File: config.mk
export PLATFORM = asap7
export DESIGN_NAME = seq_mul_param
export DESIGN_NICKNAME = d
export VERILOG_FILES = /design/src/rtl/seq_mul_pkg.sv /design/src/rtl/seq_mul_ctrl.sv /design/src/rtl/seq_mul_param.sv
export SDC_FILE = /design/constraint.sdc
export NUM_CORES = 1
export LEC_CHECK = 0
export BUFFER_PORTS_ARGS = -buffer_cell BUFx2_ASAP7_75t_R
export CORE_AREA = 1 1 8.4 8.6
export CORNER = BC
export DETAILED_ROUTE_END_ITERATION = 8
export DIE_AREA = 0 0 9.4 9.6
export PLACE_DENSITY = 0.71
export SETUP_SLACK_MARGIN = 40.0
export SLEW_MARGIN = 20
export SYNTH_ARGS = -nofsm -noshare
export SYNTH_HDL_FRONTEND = slang
export SYNTH_SLANG_ARGS = --single-unit
File: constraint.sdc
# times in ps, capacitances in fF
create_clock -name clk -period 360 [get_ports clk]
set_input_delay 36 -clock clk [delete_from_list [all_inputs] [get_ports clk]]
set_output_delay 36 -clock clk [all_outputs]
set_load 10 [all_outputs]
File: src/rtl/seq_mul_pkg.sv
// Shared definitions for the sequential shift-add multiplier: controller state encoding and
// product-width helper.
package seq_mul_pkg;

  typedef enum logic [1:0] {
    ST_IDLE = 2'd0,
    ST_RUN  = 2'd1,
    ST_DONE = 2'd2
  } state_e;

  function automatic int unsigned prod_width(input int unsigned w);
    return 2 * w;
  endfunction

endpackage

File: src/rtl/seq_mul_ctrl.sv
// Controller for the sequential multiplier: IDLE/RUN/DONE FSM plus iteration counter, issuing
// load/step/finish strobes to the datapath.
module seq_mul_ctrl
  import seq_mul_pkg::*;
#(
  parameter int unsigned WIDTH = 4,
  localparam int unsigned CNT_W = $clog2(WIDTH)
) (
  input  logic clk_i,
  input  logic rst_ni,
  input  logic start_i,
  output logic load_o,
  output logic step_o,
  output logic finish_o,
  output logic busy_o,
  output logic done_o
);

  localparam logic [CNT_W-1:0] CntLast = CNT_W'(WIDTH - 1);

  state_e           state_q, state_d;
  logic [CNT_W-1:0] cnt_q, cnt_d;

  always_ff @(posedge clk_i or negedge rst_ni) begin
    if (!rst_ni) begin
      state_q <= ST_IDLE;
      cnt_q   <= '0;
    end else begin
      state_q <= state_d;
      cnt_q   <= cnt_d;
    end
  end

  always_comb begin
    state_d  = state_q;
    cnt_d    = cnt_q;
    load_o   = 1'b0;
    step_o   = 1'b0;
    finish_o = 1'b0;
    unique case (state_q)
      ST_IDLE, ST_DONE: begin
        if (start_i) begin
          load_o  = 1'b1;
          cnt_d   = '0;
          state_d = ST_RUN;
        end else begin
          state_d = ST_IDLE;
        end
      end
      ST_RUN: begin
        // start is ignored here: a running operation cannot be recaptured
        step_o = 1'b1;
        if (cnt_q == CntLast) begin
          finish_o = 1'b1;
          state_d  = ST_DONE;
        end else begin
          cnt_d = cnt_q + CNT_W'(1);
        end
      end
      default: state_d = ST_IDLE;
    endcase
  end

  assign busy_o = (state_q == ST_RUN);
  assign done_o = (state_q == ST_DONE);

endmodule

File: src/rtl/seq_mul_param.sv
// Parametrised WIDTH x WIDTH sequential shift-add multiplier, signed or unsigned per operation,
// one multiplier bit per cycle with a held result register.
module seq_mul_param
  import seq_mul_pkg::*;
#(
  parameter int unsigned WIDTH = 4,
  localparam int unsigned CNT_W = $clog2(WIDTH)
) (
  input  logic                         clk,
  input  logic                         rst_n,
  input  logic                         start,
  input  logic                         signed_mode,
  input  logic [WIDTH-1:0]             a,
  input  logic [WIDTH-1:0]             b,
  output logic                         busy,
  output logic                         done,
  output logic [prod_width(WIDTH)-1:0] op
);

  localparam int unsigned PW = prod_width(WIDTH);

  logic load, step, finish;

  seq_mul_ctrl #(
    .WIDTH (WIDTH)
  ) u_ctrl (
    .clk_i    (clk),
    .rst_ni   (rst_n),
    .start_i  (start),
    .load_o   (load),
    .step_o   (step),
    .finish_o (finish),
    .busy_o   (busy),
    .done_o   (done)
  );

  // hi_q carries one guard bit so the running sum never overflows in either mode
  logic [WIDTH-1:0] a_q, a_d;
  logic [WIDTH:0]   hi_q, hi_d;
  logic [WIDTH-1:0] lo_q, lo_d;
  logic             sgn_q, sgn_d;
  logic [PW-1:0]    op_q, op_d;

  logic [WIDTH:0]   a_ext, addend, sum, hi_shift;
  logic [WIDTH-1:0] lo_shift;

  always_ff @(posedge clk or negedge rst_n) begin
    if (!rst_n) begin
      a_q   <= '0;
      hi_q  <= '0;
      lo_q  <= '0;
      sgn_q <= 1'b0;
      op_q  <= '0;
    end else begin
      a_q   <= a_d;
      hi_q  <= hi_d;
      lo_q  <= lo_d;
      sgn_q <= sgn_d;
      op_q  <= op_d;
    end
  end

  always_comb begin
    a_ext  = sgn_q ? {a_q[WIDTH-1], a_q} : {1'b0, a_q};
    addend = '0;
    if (lo_q[0]) begin
      // In signed mode the multiplier MSB carries negative weight, so subtract on the last step
      addend = (finish && sgn_q) ? (~a_ext + 1'b1) : a_ext;
    end
    sum      = hi_q + addend;
    hi_shift = {sgn_q & sum[WIDTH], sum[WIDTH:1]};
    lo_shift = {sum[0], lo_q[WIDTH-1:1]};
  end

  always_comb begin
    a_d   = a_q;
    hi_d  = hi_q;
    lo_d  = lo_q;
    sgn_d = sgn_q;
    op_d  = op_q;
    if (load) begin
      a_d   = a;
      lo_d  = b;
      hi_d  = '0;
      sgn_d = signed_mode;
    end else if (step) begin
      hi_d = hi_shift;
      lo_d = lo_shift;
      if (finish) begin
        op_d = {hi_shift[WIDTH-1:0], lo_shift};
      end
    end
  end

  assign op = op_q;

endmodule

File: asap7_excerpts/config.mk
# Some lines of asap7/config.mk
# A value set with ?= is a default, which the design's own settings replace.
export DONT_USE_CELLS          = *x1p*_ASAP7* *xp*_ASAP7*
export DONT_USE_CELLS          += SDF* ICG*
export IO_PLACER_H             ?= M4
export IO_PLACER_V             ?= M5
export PLACE_DENSITY ?= 0.60
export MIN_ROUTING_LAYER       ?= M2
export MIN_CLK_ROUTING_LAYER   ?= M4
export MAX_ROUTING_LAYER       ?= M7
File: asap7_excerpts/tech.lef
# Some lines of asap7/lef/asap7_tech_1x_201209.lef
LAYER M2
  TYPE ROUTING ;
  DIRECTION HORIZONTAL ;
  WIDTH 0.018 ;
  PITCH 0.045 0.036 ;
END M2
LAYER M3
  TYPE ROUTING ;
  DIRECTION VERTICAL ;
  PITCH 0.036 ;
  WIDTH 0.018 ;
END M3
LAYER M4
  TYPE ROUTING ;
  DIRECTION HORIZONTAL ;
  PITCH 0.048 ;
  WIDTH 0.024 ;
END M4
LAYER M5
  TYPE ROUTING ;
  DIRECTION VERTICAL ;
  PITCH 0.048 ;
  WIDTH 0.024 ;
END M5
LAYER M6
  TYPE ROUTING ;
  DIRECTION HORIZONTAL ;
  PITCH 0.064 ;
  WIDTH 0.032 ;
END M6
LAYER M7
  TYPE ROUTING ;
  DIRECTION VERTICAL ;
  PITCH 0.064 ;
  WIDTH 0.032 ;
  TYPE ROUTING ;
  DIRECTION VERTICAL ;
END M7
# Some lines of asap7/lef/asap7sc7p5t_28_R_1x_220121a.lef
SITE asap7sc7p5t
  CLASS CORE ;
  SIZE 0.054 BY 0.270 ;
END asap7sc7p5t
File: asap7_excerpts/setRC.tcl
# Some lines of asap7/setRC.tcl
# kohm/um and fF/um, for estimates until the routed wires are extracted.
set_layer_rc -layer M2 -resistance 4.62311E-02 -capacitance 1.84542E-01
set_layer_rc -layer M3 -resistance 3.63251E-02 -capacitance 1.53955E-01
set_layer_rc -layer M4 -resistance 2.03083E-02 -capacitance 1.89434E-01
set_layer_rc -layer M5 -resistance 1.93005E-02 -capacitance 1.71593E-01
set_layer_rc -layer M6 -resistance 1.18619E-02 -capacitance 1.76146E-01
set_layer_rc -layer M7 -resistance 1.25311E-02 -capacitance 1.47030E-01
set_wire_rc -signal -resistance 3.23151E-02 -capacitance 1.73323E-01
set_wire_rc -clock -resistance 5.13971E-02 -capacitance 1.44549E-01
File: asap7_excerpts/cells.lib
/* An excerpt, not the whole library; the values are those that the flow read. It holds, for a
   selection of cell families, the type with the most instances after synthesis of the first run. It
   also covers part of the worst setup path after layout of the first run. Some of that path's arcs
   have their delay table, with only the index points near the path's slews and loads. Of an arc's
   conditions, only those that set its delay on the path are kept. All files have the units and
   conditions of the first. Other cells, attributes and tables are omitted. */
/* asap7/lib/NLDM/asap7sc7p5t_AO_RVT_FF_nldm_211120.lib.gz */
library (asap7sc7p5t_AO_RVT_FF_nldm_211120) {
  delay_model : table_lookup;
  capacitive_load_unit (1,ff);
  leakage_power_unit : "1pW";
  time_unit : "1ps";
  voltage_unit : "1V";
  input_threshold_pct_fall : 50;
  input_threshold_pct_rise : 50;
  nom_temperature : 0;
  nom_voltage : 0.77;
  output_threshold_pct_fall : 50;
  output_threshold_pct_rise : 50;
  slew_lower_threshold_pct_fall : 10;
  slew_lower_threshold_pct_rise : 10;
  slew_upper_threshold_pct_fall : 90;
  slew_upper_threshold_pct_rise : 90;
  operating_conditions (PVT_0P77V_0C) {
    process : 1;
    temperature : 0;
    voltage : 0.77;
  }
  cell (AO21x1_ASAP7_75t_R) {
    area : 0.08748;
    leakage_power () {
      value : 82.0151;
    }
    pin (Y) {
      direction : output;
      function : "(A1 * A2) + (B)";
      max_capacitance : 46.08;
    }
    pin (A1) {
      direction : input;
      capacitance : 0.620008;
    }
    pin (A2) {
      direction : input;
      capacitance : 0.634173;
    }
    pin (B) {
      direction : input;
      capacitance : 0.634463;
    }
  }
}
/* asap7/lib/NLDM/asap7sc7p5t_INVBUF_RVT_FF_nldm_220122.lib.gz */
library (asap7sc7p5t_INVBUF_RVT_FF_nldm_211120) {
  lu_table_template (delay_template_7x7_x1) {
    variable_1 : input_net_transition;
    variable_2 : total_output_net_capacitance;
  }
  cell (INVx1_ASAP7_75t_R) {
    area : 0.04374;
    leakage_power () {
      value : 32.6162;
    }
    pin (Y) {
      direction : output;
      function : "!A";
      max_capacitance : 46.08;
      timing () {
        related_pin : "A";
        timing_sense : negative_unate;
        timing_type : combinational;
        cell_fall (delay_template_7x7_x1) {
          index_1 ("20, 40");
          index_2 ("1.44, 2.88, 5.76, 11.52");
          values ( \
            "10.1602, 14.3589, 21.2492, 34.4354", \
            "13.0167, 18.6943, 27.2499, 40.9069" \
          );
        }
      }
    }
    pin (A) {
      direction : input;
      capacitance : 0.683716;
    }
  }
}
/* asap7/lib/NLDM/asap7sc7p5t_OA_RVT_FF_nldm_211120.lib.gz */
library (asap7sc7p5t_OA_RVT_FF_nldm_211120) {
  lu_table_template (delay_template_7x7_x1) {
    variable_1 : input_net_transition;
    variable_2 : total_output_net_capacitance;
  }
  cell (OA21x2_ASAP7_75t_R) {
    area : 0.10206;
    leakage_power () {
      value : 118.393;
    }
    pin (Y) {
      direction : output;
      function : "(A1 * B) + (A2 * B)";
      max_capacitance : 92.16;
      timing () {
        related_pin : "A2";
        timing_sense : positive_unate;
        timing_type : combinational;
        cell_fall (delay_template_7x7_x1) {
          index_1 ("5, 10");
          index_2 ("2.88, 5.76");
          values ( \
            "19.3758, 23.4994", \
            "20.7219, 24.8418" \
          );
        }
      }
    }
    pin (A1) {
      direction : input;
      capacitance : 0.618357;
    }
    pin (A2) {
      direction : input;
      capacitance : 0.64849;
    }
    pin (B) {
      direction : input;
      capacitance : 0.636321;
    }
  }
}
/* asap7/lib/NLDM/asap7sc7p5t_SIMPLE_RVT_FF_nldm_211120.lib.gz */
library (asap7sc7p5t_SIMPLE_RVT_FF_nldm_250407) {
  lu_table_template (delay_template_7x7) {
    variable_1 : input_net_transition;
    variable_2 : total_output_net_capacitance;
  }
  cell (AND2x2_ASAP7_75t_R) {
    area : 0.08748;
    cell_leakage_power : 91.3895;
    leakage_power () {
      value : 91.3895;
    }
    pin (Y) {
      direction : output;
      function : "(A * B)";
      max_capacitance : 92.16;
    }
    pin (A) {
      direction : input;
      capacitance : 0.565527;
    }
    pin (B) {
      direction : input;
      capacitance : 0.577011;
    }
  }
  cell (FAx1_ASAP7_75t_R) {
    area : 0.20412;
    pin (CON) {
      direction : output;
      function : "(!A * !B) + (!A * !CI) + (!B * !CI)";
      max_capacitance : 46.08;
      timing () {
        related_pin : "A";
        timing_sense : negative_unate;
        timing_type : combinational;
        when : "(!B * CI)";
        cell_fall (delay_template_7x7) {
          index_1 ("20, 40");
          index_2 ("2.88, 5.76, 11.52");
          values ( \
            "23.3177, 35.0709, 58.4742", \
            "27.0434, 39.0475, 62.503" \
          );
        }
      }
    }
    pin (SN) {
      direction : output;
      function : "(A * B * !CI) + (A * !B * CI) + (!A * B * CI) + (!A * !B * !CI)";
      max_capacitance : 46.08;
    }
    pin (A) {
      direction : input;
      capacitance : 2.04328;
    }
    pin (B) {
      direction : input;
      capacitance : 2.24198;
    }
    pin (CI) {
      direction : input;
      capacitance : 1.65129;
    }
  }
  cell (NAND2x1_ASAP7_75t_R) {
    area : 0.08748;
    pin (Y) {
      direction : output;
      function : "(!A) + (!B)";
      max_capacitance : 46.08;
      timing () {
        related_pin : "B";
        timing_sense : negative_unate;
        timing_type : combinational;
        cell_rise (delay_template_7x7) {
          index_1 ("5, 10");
          index_2 ("0.72, 1.44, 2.88");
          values ( \
            "6.22961, 8.31209, 12.2772", \
            "7.80387, 9.91639, 13.8902" \
          );
        }
      }
    }
    pin (A) {
      direction : input;
      capacitance : 1.07898;
    }
    pin (B) {
      direction : input;
      capacitance : 1.08055;
    }
  }
  cell (OR3x2_ASAP7_75t_R) {
    area : 0.10206;
    pin (Y) {
      direction : output;
      function : "(A) + (B) + (C)";
      max_capacitance : 92.16;
      timing () {
        related_pin : "A";
        timing_sense : positive_unate;
        timing_type : combinational;
        cell_fall (delay_template_7x7) {
          index_1 ("20, 40, 80");
          index_2 ("1.44, 2.88");
          values ( \
            "26.8068, 29.7121", \
            "32.2855, 35.246", \
            "40.2805, 43.2826" \
          );
        }
      }
    }
    pin (A) {
      direction : input;
      capacitance : 0.654571;
    }
    pin (B) {
      direction : input;
      capacitance : 0.613134;
    }
    pin (C) {
      direction : input;
      capacitance : 0.643408;
    }
  }
  cell (XOR2x2_ASAP7_75t_R) {
    area : 0.16038;
    pin (Y) {
      direction : output;
      function : "(A * !B) + (!A * B)";
      max_capacitance : 92.16;
      timing () {
        related_pin : "B";
        timing_sense : positive_unate;
        timing_type : combinational;
        when : "!A";
        cell_fall (delay_template_7x7) {
          index_1 ("10, 20");
          index_2 ("1.44, 2.88");
          values ( \
            "19.9638, 22.5394", \
            "22.293, 24.8665" \
          );
        }
      }
    }
    pin (A) {
      direction : input;
      capacitance : 0.995826;
    }
    pin (B) {
      direction : input;
      capacitance : 1.08174;
    }
  }
}
/* asap7/lib/NLDM/asap7sc7p5t_SEQ_RVT_FF_nldm_220123.lib */
library (asap7sc7p5t_SEQ_RVT_FF_nldm_220123) {
  lu_table_template (delay_template_7x7) {
    variable_1 : input_net_transition;
    variable_2 : total_output_net_capacitance;
  }
  cell (DFFASRHQNx1_ASAP7_75t_R) {
    area : 0.37908;
    leakage_power () {
      value : 190.671;
    }
    pin (QN) {
      direction : output;
      function : "IQN";
      max_capacitance : 46.08;
      timing () {
        related_pin : "CLK";
        timing_sense : non_unate;
        timing_type : rising_edge;
        cell_rise (delay_template_7x7) {
          index_1 ("20, 40");
          index_2 ("1.44, 2.88");
          values ( \
            "44.7092, 50.5411", \
            "48.6359, 54.4694" \
          );
        }
      }
    }
    pin (CLK) {
      direction : input;
      capacitance : 0.503152;
    }
    pin (D) {
      direction : input;
      capacitance : 0.623429;
    }
    pin (RESETN) {
      direction : input;
      capacitance : 0.802909;
    }
    pin (SETN) {
      direction : input;
      capacitance : 1.16446;
    }
    ff (IQN,IQNN) {
      clear : "!SETN";
      clocked_on : "CLK";
      next_state : "!D";
      preset : "!RESETN";
    }
  }
}
# The excerpt's cells in the synthesized netlist of the first run
[synth_cells_by_type]
columns = ["lib_cell", "n", "area_um2"]
rows = [
  ["DFFASRHQNx1", 26, 9.856],
  ["INVx1", 24, 1.050],
  ["AO21x1", 15, 1.312],
  ["AND2x2", 10, 0.875],
  ["OA21x2", 7, 0.714],
  ["NAND2x1", 6, 0.525],
  ["FAx1", 2, 0.408],
  ["XOR2x2", 1, 0.160],
  ["types not in the excerpt (20)", 56, 6.415],
  ["all cells", 147, 21.316],
]

# Worst setup path after layout of the first run, arc by arc
# Loads are pin plus wire capacitance. Wire resistance can move a delay away from a plain table lookup.
[layout_path_start]
path_type = "register -> register"
launch_clk_at_ps = 36.8
[layout_path_arcs]
columns = ["lib_cell", "pins", "edge_in_out", "wire_delay_in_ps", "in_slew_ps", "load_fF", "arc_delay_ps"]
rows = [
  ["DFFASRHQNx1", "CLK -> QN", "rise -> rise", 0.0, 32.5, 1.78, 48.5],
  ["INVx1", "A -> Y", "rise -> fall", 0.2, 20.8, 4.10, 17.0],
  ["OR3x2", "A -> Y", "fall -> fall", 0.8, 25.4, 2.47, 30.3],
  ["OR3x1", "C -> Y", "fall -> fall", 0.2, 13.1, 1.18, 22.8],
  ["XOR2x2", "B -> Y", "fall -> fall", 0.1, 11.8, 1.16, 19.9],
  ["NAND2x1", "B -> Y", "fall -> rise", 0.1, 8.7, 2.11, 11.3],
  ["FAx1", "A -> CON", "rise -> fall", 0.1, 23.5, 3.59, 26.8],
  ["AND2x2", "A -> Y", "fall -> fall", 0.1, 44.6, 1.37, 25.8],
  ["OR4x1", "D -> Y", "fall -> fall", 0.1, 8.2, 0.71, 25.9],
  ["OA21x2", "A2 -> Y", "fall -> fall", 0.1, 9.7, 3.76, 21.8],
  ["OR4x1", "C -> Y", "fall -> fall", 0.1, 14.2, 0.65, 26.3],
  ["OA211x2", "C -> Y", "fall -> fall", 0.1, 9.4, 0.68, 26.9],
]
[layout_capture]
t_arrival_ps = 342.2
required_ps = 395.3
slack_ps = 53.1

==> results.json, run 1 <==
{
  "status": "completed",
  "die_area_um2": 90.2,
  "synth_seq_area_share": 0.462,
  "crit_start": "u_ctrl.state_q[1]$_DFFE_PN0P_",
  "max_freq_mhz": 3260,
  "hpwl_um": 270,
  "pwr-share-clk": 0.086,
  "grt-ovfl-total": 0,
  "fin_util": 0.482,
  "cts_buffer_depth": 2,
  "nNetsFinal": 212,
  "worst_slack_ps": 53.1,
  "grt_pass1_wl_um": 586,
  "fillers": 286,
  "cts.sinks": 26,
  "drt_iter0_drc": 32,
  "hold_buffers": 0,
  "vias": 1427,
  "leakage_nw": 11.9,
  "path_cells": "INVx1, OR3x2, OR3x1, XOR2x2, NAND2x1, FAx1, AND2x2, OR4x1, OA21x2, OR4x1, OA211x2",
  "fin_skew_ps": 3.57,
  "synth_top_area_frac": 0.462,
  "crit_arrival_ps": 342,
  "max_cap_viol_count": 0,
  "cp_common_cell": "OR4x1",
  "slowest_stage": "DFFASRHQNx1",
  "hold_class": "in2async",
  "required_ps": 395,
  "final_layout_size_suffix_gt1_frac": 0.299,
  "place_ws_ps": 37.6,
  "cts_tree": "built",
  "max_stage_delay_ps": 48,
  "comb_power_share": 0.584,
  "fin_crit_ps": 307,
  "routed_wl_um": 363,
  "p_total_uw": 667,
  "p_int_uw": 364,
  "die_w_um": 9.40,
  "insertion_delay_ps": 37,
  "endpoint_kind": "flip-flop",
  "synth_area_um2": 21.3,
  "coreArea_um2": 53.5,
  "ir_drop_mv": 4.15,
  "wire_per_inst_um": 1.45,
  "avgSynthCellArea_um2": 0.145,
  "first_pass_iters": 2,
  "r2r-start": "u_ctrl.state_q[1]$_DFFE_PN0P_",
  "ys_ff_latch": 26,
  "grt_pass1_vias": 1293,
  "p_seq_frac": 0.331,
  "numCtsBuffers": 3,
  "slew_violations": 0,
  "cts-root-buf": "BUFx2",
  "finalCritPeriodShare": 0.853,
  "synth_top_cells_by_area": "DFFASRHQNx1, AO21x1, INVx1",
  "setup_violations": 0,
  "start_util": 0.398,
  "final_cell_mix": "DFFASRHQNx1, TIEHIx1, INVx1, BUFx2, AO21x1",
  "syn_inst": 147,
  "antenna-diode-count": 0,
  "gp_congestion": 0.509,
  "synth_warnings": 1,
  "crit_path_start_kind": "flip-flop",
  "multi_input_area_um2": 9.75,
  "fp.dieH_um": 9.60,
  "cts.htree.levels": 1,
  "hold_viol": 0,
  "critPathMaxFanout": 5,
  "path_clk_slew_ps": 33,
  "slew_headroom": 0.732,
  "grt_usage": 0.0507,
  "yosys.area.top_type": "DFFASRHQNx1",
  "worstMarginPinSlew_ps": 85.8,
  "placed_area_um2": 25.1,
  "seq_area_um2": 9.86,
  "grt_max_degree": 27,
  "drc_errors": 0,
  "ant_nets": 0,
  "switching_power_uw": 304,
  "tns_ps": 0,
  "portBuffers": 21,
  "rsz0062_at_grt": "false",
  "synth_cell_type_count": 28,
  "power_density_mw_per_mm2": 25800,
  "swShare": 0.455,
  "critPathKind": "reg2reg",
  "rows": 27,
  "finalInstanceArea_um2": 25.8,
  "ios": 22,
  "areaGrowthSynthToFinish_pct": 21.1,
  "avgViaCountPerCell": 5.69
}
-- metrics by stage --
| stage | cells | hold slack (ps) |
|---|---|---|
| finish | 251 | 5.68 |
| global route | 251 | 6.42 |
| CTS | 248 | 7.56 |
| detailed placement | 243 | 45.2 |
| global placement | 243 | 45.2 |
| floorplan | 172 | 19.1 |
-- worst max-delay path, delay by kind of cell (launching register included) --
family	cells	cell delay [ps]
and+or+nand+nor	6	142
xor gates and xnor gates	1	20
buffers and inverters	1	17
AOI/OAI and AO/OA	2	49
adders and majority gates	1	27
DFF	1	48
-- path summary, 6_finish.rpt --
path	to	cells after the start	slack, ps
setup / recovery	op[7]$_DFFE_PN0P_	11	53
hold / removal	sgn_q$_DFFE_PN0P_	1	6
setup reg to reg	op[7]$_DFFE_PN0P_	11	53
hold reg to reg	hi_q[1]$_DFFE_PN0P_	1	43
max in group asynchronous	op[7]$_DFFE_PN0P_	1	333
min in group clk	a_q[0]$_DFFE_PN0P_	2	7
-- cells in the mapped netlist (all sizes together) --
cell / number
DFFASRHQN: 26
INV: 24
AO21: 15
AND2: 10
AO32: 7
NOR2: 7
OA21: 7
BUF: 6
NAND2: 6
OR3: 6
AND3: 4
OAI21: 4
XNOR2: 4
AND4: 3
AO31: 3
OR4: 3
FA: 2
OR5: 2
AO221: 1
AOI211: 1
AOI21: 1
OA211: 1
OAI22: 1
OR2: 1
TIEHI: 1
XOR2: 1
-- layout make-up --
type                            instances  area share
Sequential cell                        26       0.382
Multi-Input combinational cell         90       0.378
Timing Repair Buffer                   27      0.0796
Tap cell                               54      0.0610
Tie cell                               26      0.0440
Inverter                               24      0.0407
Clock buffer                            4      0.0152
-- registers in the layout, indices dropped and copies added (netlist names) --
| register | flops |
|---|---|
| op | 8 |
| hi_q | 5 |
| lo_q | 4 |
| u_ctrl.state_q | 2 |
| a_q | 4 |
| sgn_q | 1 |
| u_ctrl.cnt_q | 2 |
-- cell families (layout without fill, tap and decap cells) --
family | count (synthesis) | after routing | synth area share
other | 1 | 26 | 0.00205
adder cells (fa/ha/maj) | 2 | 2 | 0.0192
XOR/XNOR | 5 | 5 | 0.0376
AND/OR/NAND/NOR | 42 | 42 | 0.179
buffers and inverters | 30 | 55 | 0.0787
AO/OA/AOI/OAI | 41 | 41 | 0.221
flip-flops | 26 | 26 | 0.462
-- metal layers --
layer  vias up  part of all wire  routed length [µm]  track usage
M4          11             0.074                  27       0.0169
M1         570                 -                   -            -
M6           0                 0                   0            0
M5           0             0.022                   8       0.0107
M7           -                 0                   0            0
M3          55              0.48                 174       0.0993
M2         791              0.42                 152        0.120
-- power groups by stage --
stage | clock network [mW] | registers [mW] | logic (mW)
2_1_floorplan | 0 | 0.215 | 0.344
3_3_place_gp | 0 | 0.230 | 0.370
3_5_place_dp | 0 | 0.230 | 0.372
4_1_cts | 0.0571 | 0.225 | 0.378
5_1_grt | 0.0594 | 0.224 | 0.405
6_report | 0.0571 | 0.221 | 0.389
-- repair_timing --
action	CTS	global route
endpoints found under the setup margin	2	1
setup buffers	1	3
pin swaps	0	3
resized for setup	0	1
(Power assumes the default switching activity.)
==> run 2: changes to the inputs <==
CORE_AREA = 1 1 8 8.2   (was 1 1 8.4 8.6)
DIE_AREA = 0 0 9 9.2   (was 0 0 9.4 9.6)
PLACE_DENSITY = 0.76   (was 0.71)
clock period = 340 ps   (was 360 ps; I/O delays follow)
==> run 2 against run 1 <==
  * Final cell count down 0.80%
  * Clock power fell by 11%
  * Non-clock buffer count did not move
  * Via count fell by 0.91%
  * Clock skew is 0.54 ps higher
  * Worst setup slack worse by 6.2 ps
  * Sequential share of layout area is 0.24 points higher
  * Global-route usage up 0.68 points
  * Critical path depth did not move
  * Combinational power up 6.2%
  * First-iteration DRC count shrank 3.1%
  * Critical endpoint unchanged
  * Largest cell class unchanged
==> results.json, run 2 (same netlist as run 1, synthesis figures left out) <==
{
  "cts-root-buf": "BUFx2",
  "drc_errors": 0,
  "insertion_delay_ps": 38,
  "cts.sinks": 26,
  "p_seq_frac": 0.335,
  "antenna-diode-count": 0,
  "drt_iter0_drc": 31,
  "nNetsFinal": 212,
  "start_util": 0.436,
  "crit_path_start_kind": "flip-flop",
  "grt_usage": 0.0575,
  "largest_reg_flops": 8,
  "fin_skew_ps": 4.10,
  "max_freq_mhz": 3410,
  "fp.dieH_um": 9.20,
  "critPathKind": "reg2reg",
  "rows": 26,
  "ios": 22,
  "finalCritPeriodShare": 0.862,
  "endpoint_kind": "flip-flop",
  "hold_buffers": 0,
  "pwr-share-clk": 0.073,
  "avgViaCountPerCell": 5.68,
  "hold-worst-slack_ps": 2.91,
  "coreArea_um2": 48.9,
  "crit_arrival_ps": 329,
  "rsz0062_at_grt": "false",
  "required_ps": 376,
  "setup_violations": 0,
  "swShare": 0.463,
  "cts.htree.levels": 1,
  "gp_congestion": 0.500,
  "ant_nets": 0,
  "vias": 1414,
  "fin_crit_ps": 293,
  "final_cell_mix": "DFFASRHQNx1, TIEHIx1, INVx1, BUFx2, AO21x1",
  "p_int_uw": 374,
  "comb_power_share": 0.592,
  "grt_pass1_vias": 1345,
  "hpwl_um": 291,
  "max_cap_viol_count": 0,
  "areaGrowthSynthToFinish_pct": 20.4,
  "final_layout_size_suffix_gt1_frac": 0.299,
  "slew_headroom": 0.740,
  "routed_wl_um": 366,
  "first_pass_iters": 3,
  "die_area_um2": 82.8,
  "tns_ps": 0,
  "cts.repair.resized": 0,
  "power_density_mw_per_mm2": 27200,
  "numCtsBuffers": 3,
  "hold_class": "in2async",
  "critPathMaxFanout": 5,
  "leakage_nw": 11.8,
  "hold_viol": 0,
  "slew_violations": 0,
  "switching_power_uw": 323,
  "path_clk_slew_ps": 34,
  "grt-ovfl-total": 0,
  "die_w_um": 9,
  "grt_pass1_wl_um": 611,
  "portBuffers": 21,
  "cts_buffer_depth": 2,
  "status": "completed",
  "ir_drop_mv": 4.26,
  "worstMarginPinSlew_ps": 83.3,
  "wire_per_inst_um": 1.47,
  "cts_tree": "built",
  "grt_max_degree": 27
}
[run 2: cell count changes in the layout (fill, tap and decap cells not counted), sizes merged]
cell	delta
INV	+1
BUF	-1
[run 2: final timing paths]
kind                                                from             endpoint  slack, ps  depth (start not counted)
hold / removal                                     rst_n   a_q[1]$_DFFE_PN0P_          3                          1
setup reg to reg           u_ctrl.state_q[1]$_DFFE_PN0P_    op[7]$_DFFE_PN0P_         47                         11
hold reg to reg                      hi_q[1]$_DFFE_PN0P_  hi_q[1]$_DFFE_PN0P_         44                          1
max in group asynchronous                          rst_n    op[7]$_DFFE_PN0P_        317                          1
setup / recovery           u_ctrl.state_q[1]$_DFFE_PN0P_    op[7]$_DFFE_PN0P_         47                         11
min in group clk                             signed_mode    sgn_q$_DFFE_PN0P_          4                          2
[run 2: worst max-delay path, cell delays in order (launching register included)]
cell	delay, ps
DFFASRHQNx1	49
INVx1	17
OR3x2	28
OR3x1	20
XOR2x2	20
NAND2x1	12
FAx1	25
AND2x2	23
OR4x1	24
OA21x2	22
OR4x1	23
OA211x2	25
[run 2: power by group through the flow]
stage	clock network, mW	logic, mW	registers [mW]
after CTS	0.0518	0.412	0.234
final	0.0507	0.413	0.234
after global placement	0	0.399	0.239
after detailed placement	0	0.403	0.240
after global routing	0.0536	0.430	0.238
after floorplan	0	0.365	0.227
[run 2: area by class of cell]
class / instances / area, µm²
multi-input cells: 90 / 9.75
clock inverters: 1 / 0.0729
clock buffers: 3 / 0.219
flip-flops and latches: 26 / 9.86
repair buffers: 27 / 2.06
well taps: 52 / 1.52
fillers: 274 / 23.2
tie cells: 26 / 1.14
inverters: 24 / 1.05
[run 2: timing repair]
item,4_1_cts,5_1_grt
pin swaps,3,1
hold endpoints to repair,0,0
setup buffers,2,1
endpoints found under the setup margin,6,4
[run 2: metal layers]
layer	track usage	vias up	wire length (µm)	part of all wire
M3	0.117	70	186	0.51
M2	0.126	762	132	0.36
M5	0.0147	0	10	0.027
M6	0	0	0	0
M7	0	-	0	0
M1	-	570	-	-
M4	0.0224	12	37	0.10
[run 2: metrics by stage]
stage	setup slack, ps	area, µm²	cells	utilization	total power [mW]
6_report	46.9	25.7	249	0.525	0.697
4_1_cts	43.4	25.6	248	0.523	0.698
2_1_floorplan	32.8	22.4	172	-	0.593
5_1_grt	40.2	25.7	249	0.525	0.722
3_3_place_gp	28.0	25.1	242	0.513	0.638
3_5_place_dp	23.3	25.1	242	0.513	0.643
==> run 3: changes to the inputs <==
CORE_AREA = 1 1 10 6.7   (was 1 1 8 8.2)
DIE_AREA = 0 0 11 7.7   (was 0 0 9 9.2)
==> run 3 against run 2 <==
  * Die area grew 2.3%
  * Via count increased by 5.4%
  * Fmax is 1.0% lower
  * Register-to-register slack lost 3 ps
  * Hold slack worse by 1.3 ps
  * Clock power increased by 1%
  * Critical path type unchanged
  * Largest cell class unchanged
==> results.json, run 3 (same netlist as run 1, synthesis figures left out) <==
{
  "critPathMaxFanout": 4,
  "r2r-start": "u_ctrl.cnt_q[1]$_DFFE_PN0P_",
  "avgViaCountPerCell": 6.26,
  "die_w_um": 11,
  "finalCritPeriodShare": 0.871,
  "drt_iter0_drc": 30,
  "slew_headroom": 0.724,
  "grt_pass1_wl_um": 649,
  "use_m4": 0.0232,
  "die_area_um2": 84.7,
  "ir_drop_mv": 5.40,
  "portBuffers": 21,
  "rr_endpoint": "op[7]$_DFFE_PN0P_",
  "areaGrowthSynthToFinish_pct": 19.2,
  "grt_usage": 0.0604,
  "critPathKind": "reg2reg",
  "reg2regPathDepth": 11,
  "worstMarginPinSlew_ps": 88.3,
  "coreArea_um2": 48.4,
  "fp.dieH_um": 7.70,
  "hold_class": "in2async",
  "rsz0062_at_grt": "true",
  "max_cap_viol_count": 0,
  "cts_tree": "built",
  "leakage_nw": 11.9,
  "numCtsBuffers": 3,
  "largest_reg_flops": 8,
  "hold_buffers": 0,
  "cts.sinks": 26,
  "routed_wl_um": 398,
  "path_clk_slew_ps": 34,
  "gp_congestion": 0.535,
  "crit_path_start_kind": "flip-flop",
  "start_util": 0.440,
  "first_pass_iters": 3,
  "crit_arrival_ps": 333,
  "power_density_mw_per_mm2": 27800,
  "ff2ff_setup_slack_ps": 44,
  "rows": 20,
  "fin_skew_ps": 3.87,
  "hold_viol": 0,
  "wire_per_inst_um": 1.67,
  "max_freq_mhz": 3380,
  "ant_nets": 0,
  "cts_buffer_depth": 2,
  "grt-ovfl-total": 0,
  "grt_pass1_vias": 1358,
  "insertion_delay_ps": 38,
  "vias": 1490,
  "fin_crit_ps": 296,
  "hpwl_um": 305,
  "final_layout_size_suffix_gt1_frac": 0.303,
  "grt_max_degree": 27,
  "cts-root-buf": "BUFx2",
  "nNetsFinal": 213,
  "endpoint_kind": "flip-flop",
  "final_cell_mix": "DFFASRHQNx1, TIEHIx1, INVx1, BUFx2, AO21x1",
  "slew_violations": 0,
  "antenna-diode-count": 0,
  "p_total_uw": 705,
  "status": "completed",
  "ios": 22,
  "drc_errors": 0,
  "m3_usage": 0.106,
  "setup_violations": 0,
  "cts.htree.levels": 1,
  "required_ps": 376,
  "tns_ps": 0,
  "gr-usage-m2": 0.153,
  "gr-max-usage-layer": "M2"
}
==> run 3: cell types whose count changed in the layout (fill, tap and decap cells not counted), sizes merged <==
cell and change:
BUF +1
==> run 3: critical path, cell delays in order (launching register included) <==
cell and delay (ps):
DFFASRHQNx1 48, OR2x2 23, OR3x2 26, OR3x1 21, XOR2x2 20, NAND2x1 11
FAx1 25, AND2x2 24, OR4x1 25, OA21x2 22, OR4x1 23, OA211x2 25
==> run 3: how the worst max path moves through the flow <==
stage | start | to | slack [ps] | cells after the start
final | u_ctrl.cnt_q[1]$_DFFE_PN0P_ | op[7]$_DFFE_PN0P_ | 44 | 11
after global routing | u_ctrl.cnt_q[1]$_DFFE_PN0P_ | op[7]$_DFFE_PN0P_ | 36 | 11
after CTS | u_ctrl.cnt_q[1]$_DFFE_PN0P_ | op[7]$_DFFE_PN0P_ | 41 | 11
after detailed placement | u_ctrl.cnt_q[1]$_DFFE_PN0P_ | op[7]$_DFFE_PN0P_ | 23 | 11
after global placement | u_ctrl.cnt_q[1]$_DFFE_PN0P_ | op[7]$_DFFE_PN0P_ | 27 | 11
after floorplan | u_ctrl.cnt_q[0]$_DFFE_PN0P_ | op[7]$_DFFE_PN0P_ | 33 | 11
==> run 3: routing by layer <==
metal,wire length (µm),vias up
M4,42,12
M5,10,0
M6,0,0
M1,-,572
M3,173,91
M2,171,815
M7,0,-
==> run 3: per-stage QoR <==
step	std cells	util	hold WS, ps	setup slack, ps	cell area, µm²
6_report	238	0.525	1.63	43.8	25.4
5_1_grt	238	0.525	1.74	35.7	25.4
4_1_cts	236	0.521	3.10	40.8	25.2
3_5_place_dp	230	0.511	44.7	22.7	24.8
3_3_place_gp	230	0.511	45.1	27.5	24.8
2_1_floorplan	172	-	17.1	32.8	22.4
==> run 3: timing repair <==
item / in CTS / in global routing
setup endpoints to repair: 6 / 4
setup buffers: 2 / 2
pin swaps: 3 / 1
gates resized for setup: 0 / 0
==> run 3: area by class of cell <==
cell class / count / area, µm²
sequential: 26 / 9.86
clock inverter: 1 / 0.0729
clock buffer: 3 / 0.219
inverter: 24 / 1.05
tie: 26 / 1.14
multi-input combinational: 90 / 9.75
timing repair buffer: 28 / 2.14
fill: 269 / 23.0
tap: 40 / 1.17
==> run 3: report_power, final <==
part,total (mW),internal [mW],switching (mW)
Clock,0.0513,0.0140,0.0373
Combinational,0.419,0.177,0.241
Sequential,0.235,0.185,0.0497
